`src/rtl/dmem_ctrl.sv`:
```
// dmem_ctrl: memory-stage access controller between the execute stage and a
// multi-cycle, stall-capable data memory. Each load/store is sequenced as
// issue -> wait-for-done -> complete while the pipeline is held with `stall`.
// Load data is registered for writeback. Illegal accesses and timeouts raise `err`.
// A HALT request produces the single memory-dump pulse.
//
// Optional build macro: DMEM_ALIGN_CHECK_EN
//   defined   - an odd byte address is rejected with err and no memory access
//   undefined - addr[0] is forced to 0 on mem_addr and the access proceeds
module dmem_ctrl #(
    parameter int MAX_WAIT = 15
) (
    input  logic        clk,
    input  logic        rst,
    input  logic        req_valid,
    input  logic        MemRead,
    input  logic        MemWrite,
    input  logic        halt,
    input  logic [15:0] addr,
    input  logic [15:0] writedata,
    input  logic [15:0] mem_data_out,
    input  logic        mem_done,
    input  logic        mem_stall,
    output logic [15:0] mem_addr,
    output logic [15:0] mem_data_in,
    output logic        mem_rd,
    output logic        mem_wr,
    output logic        mem_createdump,
    output logic        stall,
    output logic [15:0] readData,
    output logic        rd_valid,
    output logic        err,
    output logic        halted
);

    typedef enum logic [2:0] {
        S_IDLE   = 3'd0,
        S_ISSUE  = 3'd1,
        S_WAIT   = 3'd2,
        S_DONE   = 3'd3,
        S_DUMP   = 3'd4,
        S_HALTED = 3'd5
    } state_t;

    localparam logic [7:0] WAIT_LIMIT = 8'(MAX_WAIT);

    state_t      state_r;
    logic [7:0]  wait_cnt_r;
    logic        is_read_r;
    logic        access_req_s;
    logic        misalign_s;

    // Decode the incoming request and the optional alignment rule.
    always_comb begin
        access_req_s = req_valid & (MemRead | MemWrite);
`ifdef DMEM_ALIGN_CHECK_EN
        misalign_s   = addr[0];
`else
        misalign_s   = 1'b0;
`endif
    end

    // Hold the pipeline from the very first cycle of a memory or halt request.
    always_comb begin
        if ((state_r == S_ISSUE) || (state_r == S_WAIT) || (state_r == S_DUMP)) begin
            stall = 1'b1;
        end else if (state_r == S_IDLE) begin
            stall = req_valid & (MemRead | MemWrite | halt);
        end else begin
            stall = 1'b0;
        end
    end

    // Access sequencer: state, wait counter, latches and all registered outputs.
    always_ff @(posedge clk) begin
        if (!rst) begin
            state_r        <= S_IDLE;
            wait_cnt_r     <= 8'd0;
            is_read_r      <= 1'b0;
            mem_addr       <= 16'h0000;
            mem_data_in    <= 16'h0000;
            mem_rd         <= 1'b0;
            mem_wr         <= 1'b0;
            mem_createdump <= 1'b0;
            readData       <= 16'h0000;
            rd_valid       <= 1'b0;
            err            <= 1'b0;
            halted         <= 1'b0;
        end else begin
            // single-cycle outputs default low; a state raises them as needed
            mem_rd         <= 1'b0;
            mem_wr         <= 1'b0;
            mem_createdump <= 1'b0;
            rd_valid       <= 1'b0;
            err            <= 1'b0;
            case (state_r)
                S_IDLE: begin
                    if (req_valid && halt) begin
                        state_r        <= S_DUMP;
                        mem_createdump <= 1'b1;
                    end else if (req_valid && MemRead && MemWrite) begin
                        state_r <= S_DONE;
                        err     <= 1'b1;
                    end else if (access_req_s && misalign_s) begin
                        state_r <= S_DONE;
                        err     <= 1'b1;
                    end else if (access_req_s) begin
                        // addr[0] is dropped: only aligned addresses reach memory
                        state_r     <= S_ISSUE;
                        mem_addr    <= {addr[15:1], 1'b0};
                        mem_data_in <= writedata;
                        is_read_r   <= MemRead;
                        mem_rd      <= MemRead;
                        mem_wr      <= MemWrite;
                    end else begin
                        state_r <= S_IDLE;
                    end
                end
                S_ISSUE: begin
                    if (mem_stall) begin
                        // bank busy: present the same strobe again next cycle
                        mem_rd <= is_read_r;
                        mem_wr <= ~is_read_r;
                    end else begin
                        state_r    <= S_WAIT;
                        wait_cnt_r <= 8'd0;
                    end
                end
                S_WAIT: begin
                    if (mem_done) begin
                        if (is_read_r) begin
                            readData <= mem_data_out;
                        end else begin
                            readData <= readData;
                        end
                        rd_valid <= 1'b1;
                        state_r  <= S_DONE;
                    end else if ((wait_cnt_r + 8'd1) == WAIT_LIMIT) begin
                        err      <= 1'b1;
                        readData <= 16'hFFFF;
                        state_r  <= S_DONE;
                    end else begin
                        wait_cnt_r <= wait_cnt_r + 8'd1;
                    end
                end
                S_DONE: begin
                    // the still-present request is the one just completed
                    state_r <= S_IDLE;
                end
                S_DUMP: begin
                    state_r <= S_HALTED;
                    halted  <= 1'b1;
                end
                S_HALTED: begin
                    state_r <= S_HALTED;
                    halted  <= 1'b1;
                end
                default: begin
                    state_r <= S_IDLE;
                end
            endcase
        end
    end

endmodule

```
`config.mk`:
```
export PLATFORM = asap7
export DESIGN_NAME = dmem_ctrl
export DESIGN_NICKNAME = d
export VERILOG_FILES = /design/src/rtl/dmem_ctrl.sv
export SDC_FILE = /design/constraint.sdc
export NUM_CORES = 1
export LEC_CHECK = 0
export ABC_AREA = 1
export BUFFER_PORTS_ARGS = -buffer_cell BUFx4_ASAP7_75t_R
export CAP_MARGIN = 5
export CELL_PAD_IN_SITES_DETAIL_PLACEMENT = 1
export CELL_PAD_IN_SITES_GLOBAL_PLACEMENT = 2
export CORE_MARGIN = 1
export CORE_UTILIZATION = 32
export CORNER = BC
export CTS_CLUSTER_DIAMETER = 10
export DETAILED_ROUTE_END_ITERATION = 8
export PLACE_DENSITY = 0.86
export SYNTH_ARGS = -nofsm -noshare
export SYNTH_HDL_FRONTEND = slang
export SYNTH_SLANG_ARGS = --single-unit
```
`constraint.sdc`:
```
# times in ps, capacitances in fF
create_clock -name clk -period 240 [get_ports clk]
set_clock_uncertainty 5 [all_clocks]
set_input_delay 48 -clock clk [delete_from_list [all_inputs] [get_ports clk]]
set_output_delay 48 -clock clk [all_outputs]
set_load 2 [all_outputs]
```
==> out/summary.md, run 1 <==
Combinational cells account for 32.1% of the total power. For the number of nets at the end of the flow, the log shows 549. The worst setup path is captured at an output port. The mapped netlist covers 45.9 sq um. At the worst endpoint, the required time is 187 ps. The maximum operating frequency is 4.08 GHz, and the sequential area share after synthesis is 41.3%. The run gives 44 as the site row count.

The tightest slew margin relative to the limit was 78.3%. The half-perimeter wire length after detailed placement is 784 um, and the first-pass iteration count of the detailed router is 3. Cell at the root of the clock tree: BUFx4_ASAP7_75t_R. Summing all placed instances gives a cell area of 59.0 sq um.

The logs give 0.351 mW for the net load switching power and 1.20 mW for the post-route total power. The count of different cell masters after synthesis is 24. After Yosys synthesis, full adders, half adders and majority gates account for 0% of the synthesized area.

The total area inside the core boundary comes to 142 sq um. The number of synthesis warnings is 1. The worst-margin pin slew is 69.4 ps, and the area of combinational cells with multiple inputs is 21.9 sq um. In the final layout, flip-flops and latches occupy 19.0 sq um. Fill cells in the final layout number 933. The growth of design area from synthesis to finish was 34.3%. For the weighted congestion at the end of routability-driven global placement, the log shows 0.557.

The top cell type's share of synthesized area is 41.3%, and the post-synthesis share of cell area spent on and, or, nand and nor gates is 20.4%. The cell count after synthesis came out at 375. Setup repair after global routing could not meet its margin everywhere.

STA classifies the critical path startpoint as a register. For this design the static power due to leakage is 39.6 nW. The die height came out at 14.0 um. The worst path uses 102% of the clock period. The x dimension of the die was 14.0 um; the average wire per standard cell was 1.84 um. The total length of routed M3 wires was 478 um.

The compound-gate portion of the synthesized area works out to 27.0%. The max-cap check violation count was 0; the largest buffer count on any clock path was 2. The number of cells on the worst hold path came out at 2. The tools report the first-pass GRT wire length as 1710 um. The critical path in this run is classified as register to output port.

The maximum number of pins on one net before global-route repair was 34. The via density per instance was 6.00. The number of clock buffers added by TritonCTS is 9. The total of buffers placed on input and output ports was 108; the count of final hold-check violations was 0. The number of sinks driven by the clock tree was 65. The worst register-to-register path has a depth of 9. The die covers 195 sq um. Clock-pin slew was measured on the worst setup and hold paths at 16 ps. For this block, wires on M2 add up to 463 um. The detailed-route via count came out at 3514.

Across the VDD grid, the largest voltage drop is 3.62 mV. The number of levels in the clock H-tree was 3. The clock reaches the later pin of the worst-skew pair after 46 ps.

For the overall routing resource usage, the log shows 6.96%. Counting flops with an async set or reset pin after synthesis yields a share of 0%. Pin placement for this block handled 111 I/O pins. The final reports fail on negative setup slack. The worst path in the final design needs a cycle of 245 ps, including I/O delays and setup.

TritonCTS built the clock tree. The mean cell area of the mapped netlist is 0.123 sq um, and the initial core utilization is 32.4%. In the detailed route, the total length drawn on M4 is 79 um. DFFHQNx1_ASAP7_75t_R takes more of the synthesized area than any other cell. Final global-route overflow total: 0. The minimum setup slack in the final design was -5.30 ps. The run finished, with violations left.

In the routed design, unresolved DRC markers number 0. By count the netlist is led by INVx1_ASAP7_75t_R (78), OA21x2_ASAP7_75t_R (70), DFFHQNx1_ASAP7_75t_R (65). The final count of pins violating max slew is 0, and the wire length reported by the detailed router is 1080 um. For this design the ratio of total power to cell area is 19400 nW/um^2. Along the worst path, the maximum fanout reaches 3. The run gives 0.847 mW as the internal portion of total power. The most used flip-flop cell after synthesis is DFFHQNx1_ASAP7_75t_R.

The logs give 3536 for the number of global-route vias before repair and 431 for the net count of the mapped netlist. The share of total power dissipated in the clock network is 26.9%. Summing the areas of all xor and xnor instances in the mapped netlist gives 0.349% of the synthesized area.

Of the cells placed in the final design, the portion with a size suffix greater than 1 is 47.4%. The repair_antennas step left the layout with diodes totalling 0. After synthesis, the cell types taking the most area are DFFHQNx1_ASAP7_75t_R (41%), OA21x2_ASAP7_75t_R (16%), AOI21x1_ASAP7_75t_R (7.6%).

The final number of setup-violating endpoints was 1. The number of storage elements in the synthesis netlist was 65; the number of violations reported at the end of detailed-routing iteration 0 was 53. Of the total power, the share spent switching nets is 29.3%.

The most frequent cell after synthesis is INVx1_ASAP7_75t_R. The min-delay analysis places its worst path in the category input port to register. The proportion of power drawn by flip-flops and latches is 41.0%. Once detail routing completed, the nets flagged for antenna violations numbered 0. After routing the design area is 61.7 sq um. By area, the combinational part of the netlist is dominated by compound AO/OA/AOI/OAI gates. At the worst endpoint, the arrival time is 192 ps.
final cells by class:
| type | count | area share [%] |
|---|---|---|
| inverter | 79 | 5.72 |
| clock inverter | 1 | 0.118 |
| clock buffer | 15 | 2.79 |
| sequential | 65 | 30.7 |
| timing repair buffer | 127 | 20.9 |
| multi-input combinational | 210 | 35.5 |
| tie | 1 | 0.0709 |
| tap | 88 | 4.16 |
power by group through the flow:
stage / logic [mW] / registers (mW) / clock network (mW)
after global routing: 0.403 / 0.494 / 0.340
after global placement: 0.354 / 0.508 / 0
after detailed placement: 0.355 / 0.509 / 0
after floorplan: 0.234 / 0.506 / 0
after CTS: 0.377 / 0.492 / 0.329
final: 0.385 / 0.492 / 0.322
registers in the layout, indices dropped and copies added, names as in the netlist:
register,cells
err,1
halted,1
is_read_r,1
mem_addr,15
mem_createdump,1
mem_data_in,16
mem_rd,1
mem_wr,1
rd_valid,1
readData,16
state_r,3
wait_cnt_r,8
final timing paths:
path              endpoint   startpoint  slack [ps]
max reg2reg  wait_cnt_r[3]   state_r[0]          14
max                  stall   state_r[0]          -5
min reg2reg    readData[9]  readData[9]          31
min               rd_valid     mem_done          16
worst max-delay path, stage by stage (launching register included):
cell                  delay [ps]
DFFHQNx1_ASAP7_75t_R          42
AND2x2_ASAP7_75t_R            21
NAND2x1_ASAP7_75t_R           12
INVx1_ASAP7_75t_R             10
NOR2x1_ASAP7_75t_R            13
INVx2_ASAP7_75t_R              7
OR4x1_ASAP7_75t_R             25
BUFx4f_ASAP7_75t_R            15
layer usage:
layer / GRT usage [%] / part of all wire (%) / vias up
M1: - / - / 1432
M2: 15.9 / 43 / 1855
M3: 12.6 / 44 / 167
M4: 2.19 / 7.3 / 60
M5: 3.41 / 5.2 / 0
M6: 0 / 0 / 0
M7: 0 / 0 / -
cell usage in the layout (no fill, tap or decap), types with 2 or more instances in the layout:
cell type and count:
BUFx4_ASAP7_75t_R 116, INVx1_ASAP7_75t_R 76, OA21x2_ASAP7_75t_R 70, DFFHQNx1_ASAP7_75t_R 65, NAND2x1_ASAP7_75t_R 37, AOI21x1_ASAP7_75t_R 30, OR4x1_ASAP7_75t_R 17, BUFx3_ASAP7_75t_R 16
OAI21x1_ASAP7_75t_R 11, NOR2x1_ASAP7_75t_R 10, AND3x1_ASAP7_75t_R 7, AND2x2_ASAP7_75t_R 6, NAND2x2_ASAP7_75t_R 5, NOR2x2_ASAP7_75t_R 4, NOR3x1_ASAP7_75t_R 3, BUFx2_ASAP7_75t_R 3
BUFx6f_ASAP7_75t_R 3, INVx2_ASAP7_75t_R 2, OR3x1_ASAP7_75t_R 2, AOI211x1_ASAP7_75t_R 2, BUFx12_ASAP7_75t_R 2, BUFx4f_ASAP7_75t_R 2
per-stage QoR:
step	hold slack, ps	std cells	setup WS, ps	TNS (ps)	utilization [%]
CTS	14.7	582	-10.2	-10.2	43.2
finish	16.3	586	-5.30	-5.30	43.5
floorplan	30.1	375	23.0	0	-
global placement	31.0	560	19.2	0	41.6
detailed placement	31.4	560	17.4	0	41.6
global route	14.0	586	-14.4	-14.4	43.5
timing repair:
action	in CTS	in global routing
hold endpoints to repair	0	0
resized for setup	2	2
setup endpoints to repair	1	1
pin swaps	2	3
hold buffers	0	0
setup buffers	6	4
kinds of logic (layout without fill, tap and decap cells):
kind of cell | Yosys count | in the layout
XOR/XNOR | 1 | 1
flip-flops | 65 | 65
AND/OR/NAND/NOR | 95 | 95
other | 1 | 1
buffers and inverters | 99 | 222
AO/OA/AOI/OAI | 114 | 114
Power figures use the tool's default switching activity.
==> run 2, diff against run 1 <==
Settings changed: SKIP_CTS_REPAIR_TIMING set to 1.
==> run 2 against run 1 <==
Against the previous run:
- the run still ends with negative setup slack unresolved
- sequential share of layout area up 0.19 points
- total power fell by 1.0%
- combinational power fell by 3%
- fmax is 2.2% lower
- core utilization shrank 0.27 points
- setup slack lost 5.5 ps
- clock-buffer cell count unchanged
- global-route usage is 0.10 points lower
- via count up 0.65%
- critical path type unchanged
- largest cell class unchanged
==> out/summary.md, run 2 (synthesis results as in run 1) <==
The run finished, with violations left. The checks that failed: negative setup slack. Post-route fraction of the period consumed by the critical path: 104% (+2.3 points). The tools report the I/O pin count as 111 (unchanged). The worst hold path belongs to the class input port to register.

The length of routed M4 wiring is 78 um (-1.3%), and the worst-margin pin slew is 69.5 ps (+0.0156 ps). The wire length reported by the detailed router was 1070 um (-0.46%). X dimension of the die: 14.0 um (unchanged).

The total of buffers placed on input and output ports was 108 (unchanged). The detailed-route via count is 3537 (+0.65%). For the post-layout instance area, the log shows 61.3 sq um (-0.61%).

For the total length of routed M3 wires, the log shows 473 um (-1.0%). The clock-pin slew on the worst setup and hold paths is 17 ps (about the same). For the required time at the worst-slack endpoint, the log shows 187 ps (about the same). The minimum setup slack in the final design is -10.8 ps (-5.47 ps). The critical register-to-register path endpoint is wait_cnt_r[3]. In the layout the commonest cells are BUFx4_ASAP7_75t_R (116), INVx1_ASAP7_75t_R (77), OA21x2_ASAP7_75t_R (70). The weighted congestion at the end of routability-driven global placement was 0.557 (unchanged).

Critical path start-end classification: register to output port. The first-pass iteration count of the detailed router was 2 (-1); the post-route minimum period was 251 ps (+5.47 ps). The number of diodes added for antenna fixing came out at 0 (unchanged). The run gives 44 (-17%) as the number of violations reported at the end of detailed-routing iteration 0.

The data arrival at the endpoint of the critical path was 198 ps (+5 ps). Startpoint of the most critical register-to-register path: state_r[0]. Cell area power density: 19300 nW/um^2 (-0.40%). Number of sinks driven by the clock tree: 65 (unchanged). The overall routing resource usage is 6.86% (-0.10 points). Routed signal wires occupy layers up through M5. The tools report the initial core utilization as 32.4% (unchanged).

The first-pass GRT wire length is 1680 um (-1.5%). The logs give 39.2 nW (-1.1%) for the leakage power figure and 3489 (-1.3%) for the number of global-route vias before repair. The final-layout worst hold slack is 16.6 ps (+0.268 ps).

The tightest slew margin relative to the limit was 78.3% (about the same); the final number of setup-violating endpoints was 1 (unchanged). The half-perimeter wire length after detailed placement is 784 um (unchanged). The number of nets at the end of the flow was 545 (-0.73%).

For the count of nets left with antenna violations after detail routing, the log shows 0 (unchanged). The fraction of final layout cells with drive strength greater than 1 came out at 46.6% (-0.83 points). The tools report the maximum operating frequency as 3.99 GHz (-2.2%). Die height: 14.0 um (unchanged). The tools report the maximum resistive drop on vdd as 3.42 mV (-5.5%). Routed length on M2: 464 um (+0.22%).

Setup repair after global routing could not meet its margin everywhere. The cell count of the worst reg-to-reg path was 8 (-1); the standard cell core area was 142 sq um (unchanged). The site row count is 44 (unchanged), and the via density per instance is 6.08 (+1.3%). The number of fill cells in the layout is 925 (-0.86%). Type of element capturing the critical path: an output port. The worst hold path begins at mem_done.

The commonest non-fill, non-tap cell in the layout is BUFx4_ASAP7_75t_R. The run gives 0 (unchanged) as the max-cap check violation count. The logs give 46 ps (about the same) for the latest clock arrival within the worst-skew pair and 23 ps (+9 ps) for the reg-to-reg setup timing slack. The final global-route overflow total was 0 (unchanged); the maximum number of pins on one net before global-route repair was 34 (unchanged). The largest registers in the layout are mem_data_in: 16 flops, readData: 16 flops, mem_addr: 15 flops. The logs give 2 (unchanged) for the largest buffer count on any clock path and 3 (unchanged) for the number of levels in the clock H-tree.

The number of cells on the worst hold path was 2 (unchanged). STA classifies the critical path startpoint as a register. The terminating pin of the worst hold path was rd_valid. The number of buffers inserted during clock tree synthesis was 9 (unchanged).

The cell area after placement was 59.0 sq um (unchanged); the final count of pins violating max slew was 0 (unchanged). The count of final hold-check violations was 0 (unchanged). The run gives 195 sq um (unchanged) as the total die area. The post-detailed-route DRC marker count was 0 (unchanged). TritonCTS built the clock tree. Cell at the root of the clock tree: BUFx4_ASAP7_75t_R. Relative to the synthesized area, the layout overhead comes to 33.4%.

The biggest fanout along the worst timing path was 4 (+1); the average wire per standard cell was 1.84 um (+0.22%).
run 2: changes by cell type in the layout (fill, tap and decap cells not counted):
| cell | previous run | this run |
|---|---|---|
| INVx2_ASAP7_75t_R | 2 | 1 |
| BUFx3_ASAP7_75t_R | 16 | 12 |
| AND3x2_ASAP7_75t_R | 1 | 0 |
| INVx1_ASAP7_75t_R | 76 | 77 |
| AND3x1_ASAP7_75t_R | 7 | 8 |
run 2: cell type report:
class / count / area (sq um) / share of cell area [%]
repair buffers: 123 / 12.5 / 20.4
flip-flops and latches: 65 / 19.0 / 30.9
well taps: 88 / 2.57 / 4.19
clock buffers: 15 / 1.72 / 2.81
inverters: 79 / 3.51 / 5.73
tie cells: 1 / 0.0437 / 0.0713
clock inverters: 1 / 0.0729 / 0.119
multi-input cells: 210 / 21.9 / 35.7
run 2: report_power, final:
part / total, mW / internal, mW / switching (mW)
clock: 0.321 / 0.173 / 0.148
sequential: 0.492 / 0.476 / 0.0155
combinational: 0.373 / 0.188 / 0.184
run 2: stage by stage:
| step | util [%] | power [mW] | setup WS (ps) | instances | setup TNS [ps] |
|---|---|---|---|---|---|
| floorplan | - | 0.740 | 23.0 | 375 | 0 |
| global placement | 41.6 | 0.862 | 19.2 | 560 | 0 |
| detailed placement | 41.6 | 0.864 | 17.4 | 560 | 0 |
| CTS | 42.9 | 1.18 | -26.8 | 576 | -26.8 |
| global route | 43.2 | 1.22 | -18.4 | 582 | -18.4 |
| finish | 43.2 | 1.19 | -10.8 | 582 | -10.8 |
run 2: critical path, stage by stage, from the launching register on:
cell,delay [ps]
DFFHQNx1_ASAP7_75t_R,46
AND2x2_ASAP7_75t_R,21
NAND2x1_ASAP7_75t_R,10
INVx1_ASAP7_75t_R,11
NOR2x1_ASAP7_75t_R,13
INVx2_ASAP7_75t_R,7
OR4x1_ASAP7_75t_R,27
BUFx4f_ASAP7_75t_R,15
run 2: how the worst max path moves through the flow:
stage                     to           from  slack, ps
3_5_place_dp   wait_cnt_r[3]     state_r[1]         17
5_1_grt                stall     state_r[0]        -18
3_3_place_gp   wait_cnt_r[3]     state_r[1]         19
2_1_floorplan    readData[0]  wait_cnt_r[0]         23
4_1_cts                stall     state_r[1]        -27
6_report               stall     state_r[0]        -11
run 2: per-layer routing:
| metal | up-vias | GRT usage [%] |
|---|---|---|
| M1 | 1424 | - |
| M2 | 1876 | 15.7 |
| M3 | 177 | 12.3 |
| M4 | 60 | 2.19 |
| M5 | 0 | 3.41 |
| M6 | 0 | 0 |
| M7 | - | 0 |
